`config.mk`:
```
export PLATFORM = asap7
export DESIGN_NAME = calendar_counter
export DESIGN_NICKNAME = d
export VERILOG_FILES = /design/src/rtl/calendar_counter.sv
export SDC_FILE = /design/constraint.sdc
export NUM_CORES = 1
export LEC_CHECK = 0
export ABC_CLOCK_PERIOD_IN_PS = 2360
export BUFFER_PORTS_ARGS = -buffer_cell BUFx4_ASAP7_75t_R
export CAP_MARGIN = 0
export CORE_UTILIZATION = 50
export CORNER = TC
export CTS_CLUSTER_SIZE = 30
export DETAILED_ROUTE_END_ITERATION = 8
export GPL_ROUTABILITY_DRIVEN = 0
export PLACE_DENSITY = 0.71
export SLEW_MARGIN = 20
export SYNTH_ARGS = -nofsm -noshare
export SYNTH_HDL_FRONTEND = slang
export SYNTH_SLANG_ARGS = --single-unit
```
`constraint.sdc`:
```
# times in ps, capacitances in fF
create_clock -name clk_1Hz -period 2360 [get_ports clk_1Hz]
set_input_delay 472 -clock clk_1Hz [delete_from_list [all_inputs] [get_ports clk_1Hz]]
set_output_delay 472 -clock clk_1Hz [all_outputs]
set_load 3 [all_outputs]
```
`src/rtl/calendar_counter.sv`:
```
// Day/month/year calendar with Gregorian leap rule, registered day-of-week,
// per-field set-mode editing and validated bulk load.
module calendar_counter #(
  parameter int YEAR_BASE = 2000,
  parameter int YEAR_MAX  = 99,
  parameter int DAY_W     = 5,
  parameter int MON_W     = 4,
  parameter int YEAR_W    = 7
) (
  input  logic              clk_1Hz,
  input  logic              rst,
  input  logic              day_tick,
  input  logic [1:0]        mode,
  input  logic              set_inc,
  input  logic              set_dec,
  input  logic              load,
  input  logic [DAY_W-1:0]  load_day,
  input  logic [MON_W-1:0]  load_mon,
  input  logic [YEAR_W-1:0] load_year,
  output logic [DAY_W-1:0]  days,
  output logic [MON_W-1:0]  months,
  output logic [YEAR_W-1:0] years,
  output logic [2:0]        dow,
  output logic              leap,
  output logic              year_wrap,
  output logic              load_err
);

  typedef enum logic [1:0] {
    MODE_RUN      = 2'd0,
    MODE_SET_DAY  = 2'd1,
    MODE_SET_MON  = 2'd2,
    MODE_SET_YEAR = 2'd3
  } mode_e;

  function automatic logic is_leap_year(input logic [YEAR_W-1:0] yoff);
    int y;
    y = YEAR_BASE + int'(yoff);
    return (((y % 4) == 0) && ((y % 100) != 0)) || ((y % 400) == 0);
  endfunction

  function automatic logic [DAY_W-1:0] days_in_month(input logic [MON_W-1:0] m, input logic lp);
    int n;
    case (int'(m))
      2:             n = lp ? 29 : 28;
      4, 6, 9, 11:   n = 30;
      default:       n = 31;
    endcase
    return DAY_W'(n);
  endfunction

  // Sakamoto: Jan/Feb are treated as months of the previous year.
  function automatic logic [2:0] sakamoto(input logic [DAY_W-1:0] d, input logic [MON_W-1:0] m,
                                          input logic [YEAR_W-1:0] yoff);
    int y;
    int t;
    int s;
    y = YEAR_BASE + int'(yoff);
    if (int'(m) < 3) y = y - 1;
    case (int'(m))
      1: t = 0;   2: t = 3;   3: t = 2;   4: t = 5;
      5: t = 0;   6: t = 3;   7: t = 5;   8: t = 1;
      9: t = 4;  10: t = 6;  11: t = 2;  12: t = 4;
      default: t = 0;
    endcase
    s = y + y / 4 - y / 100 + y / 400 + t + int'(d);
    return 3'(s % 7);
  endfunction

  localparam logic [DAY_W-1:0]  DAY_ONE   = DAY_W'(1);
  localparam logic [MON_W-1:0]  MON_ONE   = MON_W'(1);
  localparam logic [MON_W-1:0]  MON_TOP   = MON_W'(12);
  localparam logic [YEAR_W-1:0] YEAR_ONE  = YEAR_W'(1);
  localparam logic [YEAR_W-1:0] YEAR_TOP  = YEAR_W'(YEAR_MAX);
  localparam logic [2:0]        DOW_RESET = sakamoto(DAY_W'(1), MON_W'(1), YEAR_W'(0));

  logic [DAY_W-1:0]  days_q, days_d;
  logic [MON_W-1:0]  months_q, months_d;
  logic [YEAR_W-1:0] years_q, years_d;
  logic [2:0]        dow_q;
  logic              year_wrap_q, year_wrap_d;
  logic              load_err_q, load_err_d;

  mode_e             mode_sel;
  logic              leap_cur;
  logic [DAY_W-1:0]  dim_cur;
  logic [MON_W-1:0]  mon_edit;
  logic [YEAR_W-1:0] year_edit;
  logic [DAY_W-1:0]  dim_mon_edit;
  logic [DAY_W-1:0]  dim_year_edit;
  logic              load_ok;

  assign mode_sel = mode_e'(mode);
  assign leap_cur = is_leap_year(years_q);
  assign dim_cur  = days_in_month(months_q, leap_cur);

  // Candidate edited fields; set_inc selects direction when exactly one pulse is high.
  assign mon_edit  = set_inc ? ((months_q == MON_TOP) ? MON_ONE : months_q + MON_ONE)
                             : ((months_q == MON_ONE) ? MON_TOP : months_q - MON_ONE);
  assign year_edit = set_inc ? ((years_q == YEAR_TOP) ? '0 : years_q + YEAR_ONE)
                             : ((years_q == '0) ? YEAR_TOP : years_q - YEAR_ONE);
  assign dim_mon_edit  = days_in_month(mon_edit, leap_cur);
  assign dim_year_edit = days_in_month(months_q, is_leap_year(year_edit));

  assign load_ok = (load_mon >= MON_ONE) && (load_mon <= MON_TOP) && (load_year <= YEAR_TOP) &&
                   (load_day >= DAY_ONE) &&
                   (load_day <= days_in_month(load_mon, is_leap_year(load_year)));

  always_comb begin
    days_d      = days_q;
    months_d    = months_q;
    years_d     = years_q;
    year_wrap_d = 1'b0;
    load_err_d  = 1'b0;
    if (load) begin
      if (load_ok) begin
        days_d   = load_day;
        months_d = load_mon;
        years_d  = load_year;
      end else begin
        load_err_d = 1'b1;
      end
    end else if (mode_sel != MODE_RUN) begin
      if (set_inc ^ set_dec) begin
        case (mode_sel)
          MODE_SET_DAY: begin
            if (set_inc) days_d = (days_q == dim_cur) ? DAY_ONE : days_q + DAY_ONE;
            else         days_d = (days_q == DAY_ONE) ? dim_cur : days_q - DAY_ONE;
          end
          MODE_SET_MON: begin
            months_d = mon_edit;
            days_d   = (days_q > dim_mon_edit) ? dim_mon_edit : days_q;
          end
          MODE_SET_YEAR: begin
            years_d = year_edit;
            days_d  = (days_q > dim_year_edit) ? dim_year_edit : days_q;
          end
          default: ;
        endcase
      end
    end else if (day_tick) begin
      if (days_q != dim_cur) begin
        days_d = days_q + DAY_ONE;
      end else begin
        days_d = DAY_ONE;
        if (months_q != MON_TOP) begin
          months_d = months_q + MON_ONE;
        end else begin
          months_d = MON_ONE;
          if (years_q != YEAR_TOP) begin
            years_d = years_q + YEAR_ONE;
          end else begin
            years_d     = '0;
            year_wrap_d = 1'b1;
          end
        end
      end
    end
  end

  always_ff @(posedge clk_1Hz) begin
    if (rst) begin
      days_q      <= DAY_ONE;
      months_q    <= MON_ONE;
      years_q     <= '0;
      dow_q       <= DOW_RESET;
      year_wrap_q <= 1'b0;
      load_err_q  <= 1'b0;
    end else begin
      days_q      <= days_d;
      months_q    <= months_d;
      years_q     <= years_d;
      dow_q       <= sakamoto(days_q, months_q, years_q);
      year_wrap_q <= year_wrap_d;
      load_err_q  <= load_err_d;
    end
  end

  assign days      = days_q;
  assign months    = months_q;
  assign years     = years_q;
  assign dow       = dow_q;
  assign leap      = leap_cur;
  assign year_wrap = year_wrap_q;
  assign load_err  = load_err_q;

endmodule

```
# [Word-level counts from Yosys, hierarchy flattened]
# Memory sizes are Yosys's and may differ from the RTL's. A register that Yosys moved wholly into a read port is not among the register bits.
# Index checks and enable logic that the tools add are counted.
[totals] input_bits=24 regBits=21 latch_bits=0 mem_count=1 ram_bits=0 wordCells=165 mem_bits_ro=48 output_inout_bits=22
[classes] magnitude_cmp=8 muxes=49 n_div=9 multipliers=0 reduce_logical=34 eq_ne=35 add_sub_neg=16 n_shift=0 bitwise=7
[mem_list] memory="(no name shown)" depth=16 word_bits=3 rd=1 rd_clocked_by_memory_dff=1 write_ports=0 line_no="60" source="case (int'(m))"
[op_table] cell="$logic_not 32->1" n=6
[op_table] cell="$add 32x32->32" n=3
[op_table] cell="$mod 32x10->32 const B" n=3
[op_table] cell="$mod 32x8->32 const B" n=3
[op_table] cell="$mux 32" n=3
[op_table] cell="$reduce_bool 32->1" n=3
[op_table] cell="$mux 7" n=12
[op_table] cell="$mux 5" n=11
[op_table] cell="$mux 4" n=13
[op_table] cell="$add 11x7->12 const A" n=3
[op_table] cell="$add 32x1->32" n=1
[op_table] cell="$add 32x6->32" n=1
[op_table] cell="$div 32x10->32 const B" n=1
[op_table] cell="$div 32x8->32 const B" n=1
[op_table] cell="$mod 32x4->32 const B" n=1
[op_table] cell="$sub 32x32->32" n=1
[op_table] cell="$eq 4x4->1 const B" n=7
[op_table] cell="$eq 4x3->1 const B" n=6
[op_table] cell="$pmux 2 s2" n=4
[op_table] cell="$pmux 5 s3" n=1
[op_table] cell="$sub 12x1->13 const B" n=1
[op_table] cell="$eq 4x2->1 const B" n=3
[op_table] cell="$ne 4x4->1 const B" n=3
[op_table] cell="$reduce_and 6->1" n=2
[op_table] cell="39 further kinds" n=65

# [Logic depth before layout (Yosys ltp)]
# Gate-level depths: netlist (run 1).
[depth] ltp_word=17 ltp_mapped=23

# [Worst setup path after synthesis (run 1)]
# No wires, ideal clock.
[synth_timing] path_kind="reg-to-reg" from="reg months_q[3] (netlist: months[3])" to="reg dow_q[1] (netlist: dow[1])" path_buffers=1 arrival_ps=843.6 stages_incl_launch_ff=24 path_slack_ps=1495.7 path_cell_list="DFFHQNx1 -> OA211x2 -> BUFx6f -> AO21x2 -> NAND2x1 -> INVx1 -> OR3x1 -> OA21x2 -> FAx1 -> FAx1 -> NOR2x1 -> FAx1 -> INVx1 -> AND3x1 -> NOR3x1 -> OR4x2 -> OA211x2 -> OA211x2 -> OR4x1 -> AO221x1 -> AOI221x1 -> OA211x2 -> XNOR2x1 -> NAND2x2"
[synth_via] elab_chain_len=12
[synth_rtl] element="start: declaration" line_no="78" source="logic [MON_W-1:0] months_q, months_d;"
[synth_rtl] element="start signal: assignment" line_no="171" source="months_q <= months_d;"
[synth_rtl] element="$lt 4x2->1 *" line_no="59" source="if (int'(m) < 3) y = y - 1;"
[synth_rtl] element="$mux 32 *" line_no="59"
[synth_rtl] element="$mux 32 *" line_no="162" source="if (rst) begin"
[synth_rtl] element="parallel branches: the longest is 5 deep, another holds $div 32x8->32"
[synth_rtl] element="$add 32x32->32 * (2 in a row)" line_no="66" source="s = y + y / 4 - y / 100 + y / 400 + t + int'(d);"
[synth_rtl] element="$add 32x6->32 *" line_no="66"
[synth_rtl] element="$mod 32x4->32 *" line_no="67" source="return 3'(s % 7);"
[synth_rtl] element="end signal: assignment" line_no="173" source="dow_q <= sakamoto(days_q, months_q, years_q);"
[synth_rtl] element="end: declaration" line_no="80" source="logic [2:0] dow_q;"
# Every way passes the cells marked *. The select of a mux whose other input is x is not followed.
# A chain may end at the register's enable or synchronous reset.

# [Final worst setup path (run 1)]
[layout_timing] from="reg months_q[0] (netlist: months[0])" to="reg dow_q[1] (netlist: dow[1])"
# Same word-level chain as after synthesis.

==> results.ini, run 1 <==
[timing]
finalCritPeriodShare_pct=40.54
fin_ws_ps=1403
grt_setup_unrepaired=false
period_needed_ps=956.8
setup_viol=0
slew_headroom_pct=39.10
max_freq_mhz=1045
tns_ps=0
hold_viol=0
finClkSkew_ps=3.225
worst_slew_pin_slew_ps=194.9
slew_viol_final=0

[grt]
grt_pass1_vias=4491
grt_usage_pct=9.247
grt_pass1_wl_mm=2.066
grt_overflow_total=0
grt_max_degree=30

[logic_synthesis]
synth.most_common_cell=INVx1
synth_top_area_share_pct=11.65
synth_ff_type=DFFHQNx1
syn_inst=531
synth-seq-cells=24
ys_top_cells_by_area=DFFHQNx1 (12%), XNOR2x2 (8.3%), AO21x1 (7.0%)
async_flop_share_pct=0
syn-cell-area_um2=60.08
syn_nets=564
synth.cells.most_frequent=INVx1 (50), AO21x1 (48), AND2x2 (36)
ys_types=48
ys_seq_area_share_pct=11.65
synth_top_area_cell=DFFHQNx1
avgSynthCellArea_um2=0.1132
yosysWarnings=1

[drt]
routed_wl_mm=1.296
vias_per_cell=7.913
drt_first_iter_violations=99
drc=0
wl_per_cell_um=2.057
dr.pass1.iters=4
antenna_left=0
vias=4985

[setup_path]
endpoint_kind=flop
cp_slowest_cell=DFFHQNx1
crit_fanout=15
r2r-start=months[0]$_SDFFE_PP1P_
max_stage_delay_ps=100
critPathRequiredTime_ps=2405
critical_path.startpoint_type=flop
worstReg2RegEnd=dow[1]$_SDFF_PP1_
cp.arrival_ps=1002
ff2ff_setup_slack_ps=1403
worstPathCellList=OA211x2, AO21x2, NAND2x1, INVx1, OR3x1, OA21x2, FAx1, FAx1, NOR2x1, FAx1, INVx1, AND3x1, NOR3x1, OR4x2, OA211x2, OA211x2, OR4x1, AO221x1, AOI221x1, OA211x2, XNOR2x1, NAND2x2
path_delay_family=compound AO/OA/AOI/OAI gates
crit_top_cell=OA211x2
reg2reg_depth=22
crit_buf_inv=2
crit_type=reg2reg

[clock_network]
cts_tree=built
clk_path_buf_depth=2
cts.sinks=24
clk_latency_ps=56
h-tree-depth=1
clock-root-buffer=BUFx4
cts_inserted_buffers=3
clk_pin_slew_worst_paths_ps=28
ctsResizeCount=0
cts_setup_buffers=0
ctsHoldBuffers=0

[min_path]
hold_class=reg2reg
worstHoldPathCells=1
min_to=years[1]$_SDFFE_PP0P_
hold_path.startpoint=years[1]$_SDFFE_PP0P_

[cells_and_area]
layout-drive-gt1-share_pct=41.09
area_growth_pct=7.984
diodes=0
postLayoutCellArea_um2=64.88
nets=584

[floorplan]
num_rows=40
core_um2=117.8
io_pins=46
start_util_pct=51.00
dieArea_um2=168.0
die_h_um=12.96
die_w_um=12.96

[placed_design]
dp_hpwl_mm=1.033
place_ws_ps=1364
portBuffers=45
placed_cell_area_um2=64.34

[outcome]
outcome=finished, final reports clean

[run]
cap_violations=0

==> how the worst max path moves through the flow <==
stage / startpoint / end / depth (start not counted)
floorplan: months[3]$_SDFFE_PP0P_ / dow[1]$_SDFF_PP1_ / 23
detailed placement: months[2]$_SDFFE_PP0P_ / dow[1]$_SDFF_PP1_ / 18
global route: months[0]$_SDFFE_PP1P_ / dow[1]$_SDFF_PP1_ / 22
global placement: months[2]$_SDFFE_PP0P_ / dow[1]$_SDFF_PP1_ / 18
CTS: months[0]$_SDFFE_PP1P_ / dow[1]$_SDFF_PP1_ / 18
finish: months[0]$_SDFFE_PP1P_ / dow[1]$_SDFF_PP1_ / 22
==> cell families (layout without fill, tap and decap cells) <==
family | Yosys count | after routing | synth area share (%)
adders and majority gates | 14 | 14 | 4.149
DFF | 24 | 24 | 11.65
and+or+nand+nor | 198 | 198 | 30.74
xor gates and xnor gates | 40 | 40 | 10.70
buffers and inverters | 83 | 102 | 8.178
AOI/OAI and AO/OA | 172 | 172 | 34.58
==> layer usage <==
metal / vias up / GRT usage [%] / routed length (um)
M2: 2698 / 21.80 / 494
M1: 1936 / - / -
M4: 35 / 2.560 / 130
M3: 316 / 19.40 / 650
M7: - / 0 / 0
M5: 0 / 0.8898 / 21
M6: 0 / 0 / 0
==> layout make-up <==
| class | count | area, um2 |
|---|---|---|
| clock buffer | 3 | 0.3062 |
| sequential | 24 | 6.998 |
| clock inverter | 1 | 0.07290 |
| multi-input combinational | 424 | 48.17 |
| inverter | 51 | 2.245 |
| timing repair buffer | 47 | 4.753 |
| fill | 682 | 52.93 |
| tap | 80 | 2.333 |
==> layout by cell type, fill, tap and decap left out, types with 22 or more instances in the layout <==
master / synthesis / routed
AND2x2: 36 / 36
AND3x1: 25 / 25
AO21x1: 48 / 48
BUFx4: 0 / 48
DFFHQNx1: 24 / 24
INVx1: 50 / 50
NAND2x1: 29 / 29
NOR2x1: 22 / 22
OA211x2: 35 / 35
OA21x2: 22 / 22
OR3x1: 31 / 31
XNOR2x2: 31 / 31
==> per-stage QoR <==
stage          cells  utilization, %  hold slack, ps
5_1_grt          630           55.07           106.9
3_5_place_dp     624           54.62           101.6
3_3_place_gp     624           54.62           99.89
4_1_cts          628           54.94           101.3
2_1_floorplan    531               -           92.48
6_report         630           55.07           101.7
Power of run 1 is left out: the tool's default activity adds up to more than one toggle a clock period on the data nets, which glitch-free logic cannot reach.
==> run 2, diff against run 1 <==
- ABC_CLOCK_PERIOD_IN_PS: 2360 -> 810
- PLACE_DENSITY: 0.71 -> 0.74
- clock period: 2360 -> 810 ps (I/O delays scaled with it)
==> run 2 against run 1 <==
Non-clock buffer count is 43 higher. Setup slack got worse by 1400 ps. Sequential share of layout area decreased by 0.67 points. Utilization is 3.7 points higher. Die area did not move. Count of clock-buffer cells in the layout is 1 higher. Hold slack worse by 1.2 ps. Register-to-register slack got worse by 1400 ps. Fmax grew 19%. First-iteration DRC count rose by 41%.
==> results.ini, run 2 (synthesized netlist as in run 1, its figures left out) <==
[drt]
m3_length_um=696  ; was 650 um
vias=5112  ; was 4985
wl_per_cell_um=1.963  ; was 2.057 um
routed_wl_mm=1.321  ; was 1.296 mm
wl_m2_um=491  ; was 494 um
wl_m4_um=111  ; was 130 um
vias_per_cell=7.596  ; was 7.913
drc=0  ; unchanged
dr.pass1.iters=5  ; was 4
antenna_left=0  ; unchanged
drt_first_iter_violations=140  ; was 99

[floorplan]
start_util_pct=51.00  ; unchanged
num_rows=40  ; unchanged
dieArea_um2=168.0  ; unchanged
core_um2=117.8  ; unchanged
io_pins=46  ; unchanged
die_h_um=12.96  ; unchanged
die_w_um=12.96  ; unchanged

[run]
cap_violations=0  ; unchanged

[clock_network]
clk_latency_ps=55  ; was 56 ps
cts_inserted_buffers=3  ; unchanged
clock-root-buffer=BUFx4  ; unchanged
cts_tree=built  ; unchanged
ctsHoldBuffers=0  ; unchanged
clk_path_buf_depth=2  ; unchanged
clk_pin_slew_worst_paths_ps=27  ; was 28 ps
cts.sinks=24  ; unchanged
h-tree-depth=1  ; unchanged

[timing]
finClkSkew_ps=2.961  ; was 3.225 ps
setup_viol=0  ; unchanged
slew_headroom_pct=41.10  ; was 39.10%
worst_slew_pin_slew_ps=188.5  ; was 194.9 ps
hold_viol=0  ; unchanged
grt_setup_unrepaired=true  ; was false
slew_viol_final=0  ; unchanged
finalCritPeriodShare_pct=99.58  ; was 40.54%
max_freq_mhz=1240  ; was 1045 MHz
period_needed_ps=806.6  ; was 956.8 ps
hold_ws_ps=100.5  ; was 101.7 ps

[grt]
grt_pass1_wl_mm=2.108  ; was 2.066 mm
grt_pass1_vias=4757  ; was 4491
grt_max_degree=30  ; unchanged
grt_overflow_total=0  ; unchanged
grt_usage_pct=9.433  ; was 9.247%

[cells_and_area]
area_growth_pct=15.34  ; was 7.984%
multi_input_area_um2=48.70  ; was 48.17 um2
final_cell_mix=INVx1 (50), AO21x1 (48), BUFx4 (48), BUFx3 (44)  ; was INVx1 (50), AO21x1 (48), BUFx4 (48), AND2x2 (36), OA211x2 (35)
layout_commonest_cell=INVx1  ; unchanged
layout-drive-gt1-share_pct=46.54  ; was 41.09%
fillers=643  ; was 682
register_area_um2=7.013  ; was 6.998 um2
nets=627  ; was 584
diodes=0  ; unchanged

[placed_design]
portBuffers=45  ; unchanged
dp_hpwl_mm=1.079  ; was 1.033 mm

[setup_path]
critPathRequiredTime_ps=852  ; was 2405 ps
worstPathCellList=AND2x4, AND2x2, XNOR2x2, OR3x1, OA21x2, FAx1, FAx1, BUFx3, NOR2x2, FAx1, INVx1, AND3x4, NOR3x1, OR4x2, BUFx6f, AO21x1, AND5x1, AO211x2, OR5x1, AOI221x1, OA211x2, XNOR2x1, NAND2x2  ; was OA211x2, AO21x2, NAND2x1, INVx1, OR3x1, OA21x2, FAx1, FAx1, NOR2x1, FAx1, INVx1, AND3x1, NOR3x1, OR4x2, OA211x2, OA211x2, OR4x1, AO221x1, AOI221x1, OA211x2, XNOR2x1, NAND2x2
cp_slowest_cell=DFFHQNx1  ; unchanged
crit_fanout=6  ; was 15
crit_buf_inv=3  ; was 2
cp.arrival_ps=848  ; was 1002 ps
cp.depth=23  ; was 22
endpoint_kind=flop  ; unchanged
max_stage_delay_ps=77  ; was 100 ps
critical_path.startpoint_type=flop  ; unchanged
crit_top_cell=FAx1  ; was OA211x2
path_delay_family=simple AND/OR/NAND/NOR gates  ; was compound AO/OA/AOI/OAI gates
reg2reg_depth=23  ; was 22
crit_type=reg2reg  ; unchanged

[min_path]
hold_class=reg2reg  ; unchanged
worstHoldPathCells=2  ; was 1

[outcome]
outcome=finished, final reports clean  ; unchanged

==> run 2: cell count changes in the layout (fill, tap and decap cells not counted), moves of 2 or more <==
cell,delta
NAND2x1,-3
NAND2x2,+3
AND3x1,-2
AND3x4,+2
BUFx3,+43
==> run 2: timing repair <==
item                       in CTS  in global routing
pin swaps                       5                 16
resized for setup               1                  6
setup endpoints to repair       3                  3
setup buffers                   7                  3
==> run 2: layer usage <==
| metal | vias to the layer above | global-route usage (%) |
|---|---|---|
| M7 | - | 0 |
| M6 | 0 | 0 |
| M5 | 2 | 0.8651 |
| M4 | 32 | 1.938 |
| M3 | 256 | 21.02 |
| M2 | 2800 | 21.48 |
| M1 | 2022 | - |
==> run 2: tightest hold or removal path, delay by kind of cell, from the launching register on <==
kind / cells / cell delay [ps]
buffers and inverters: 1 / 28
DFF: 1 / 70
AOI/OAI and AO/OA: 1 / 20
==> run 2: layout make-up <==
class                   instances  share of cell area [%]
multi-input cells             424                   70.27
repair buffers                 90                   12.39
clock buffers                   4                  0.6101
inverters                      51                   3.240
flip-flops and latches         24                   10.12
well taps                      80                   3.366
==> run 2: path summary, 6_finish.rpt <==
check,start,end,slack [ps]
worst max-delay path,years[0]$_SDFFE_PP0P_,dow[1]$_SDFF_PP1_,3
worst min-delay path,years[1]$_SDFFE_PP0P_,years[1]$_SDFFE_PP0P_,101
worst max register to register,years[0]$_SDFFE_PP0P_,dow[1]$_SDFF_PP1_,3
worst min register to register,years[1]$_SDFFE_PP0P_,years[1]$_SDFFE_PP0P_,101
==> run 2: through the flow <==
| step | instances | util, % | setup slack (ps) | instance area [um2] | TNS (ps) |
|---|---|---|---|---|---|
| CTS | 670 | 58.22 | 0.4225 | 68.58 | 0 |
| global route | 673 | 58.82 | -15.49 | 69.30 | -37.26 |
| global placement | 659 | 57.33 | -0.8503 | 67.53 | -0.9930 |
| detailed placement | 659 | 57.33 | -21.06 | 67.53 | -55.17 |
| floorplan | 531 | - | -41.56 | 60.16 | -118.0 |
| finish | 673 | 58.82 | 3.363 | 69.30 | 0 |
Power of run 2 is left out for the same reason.
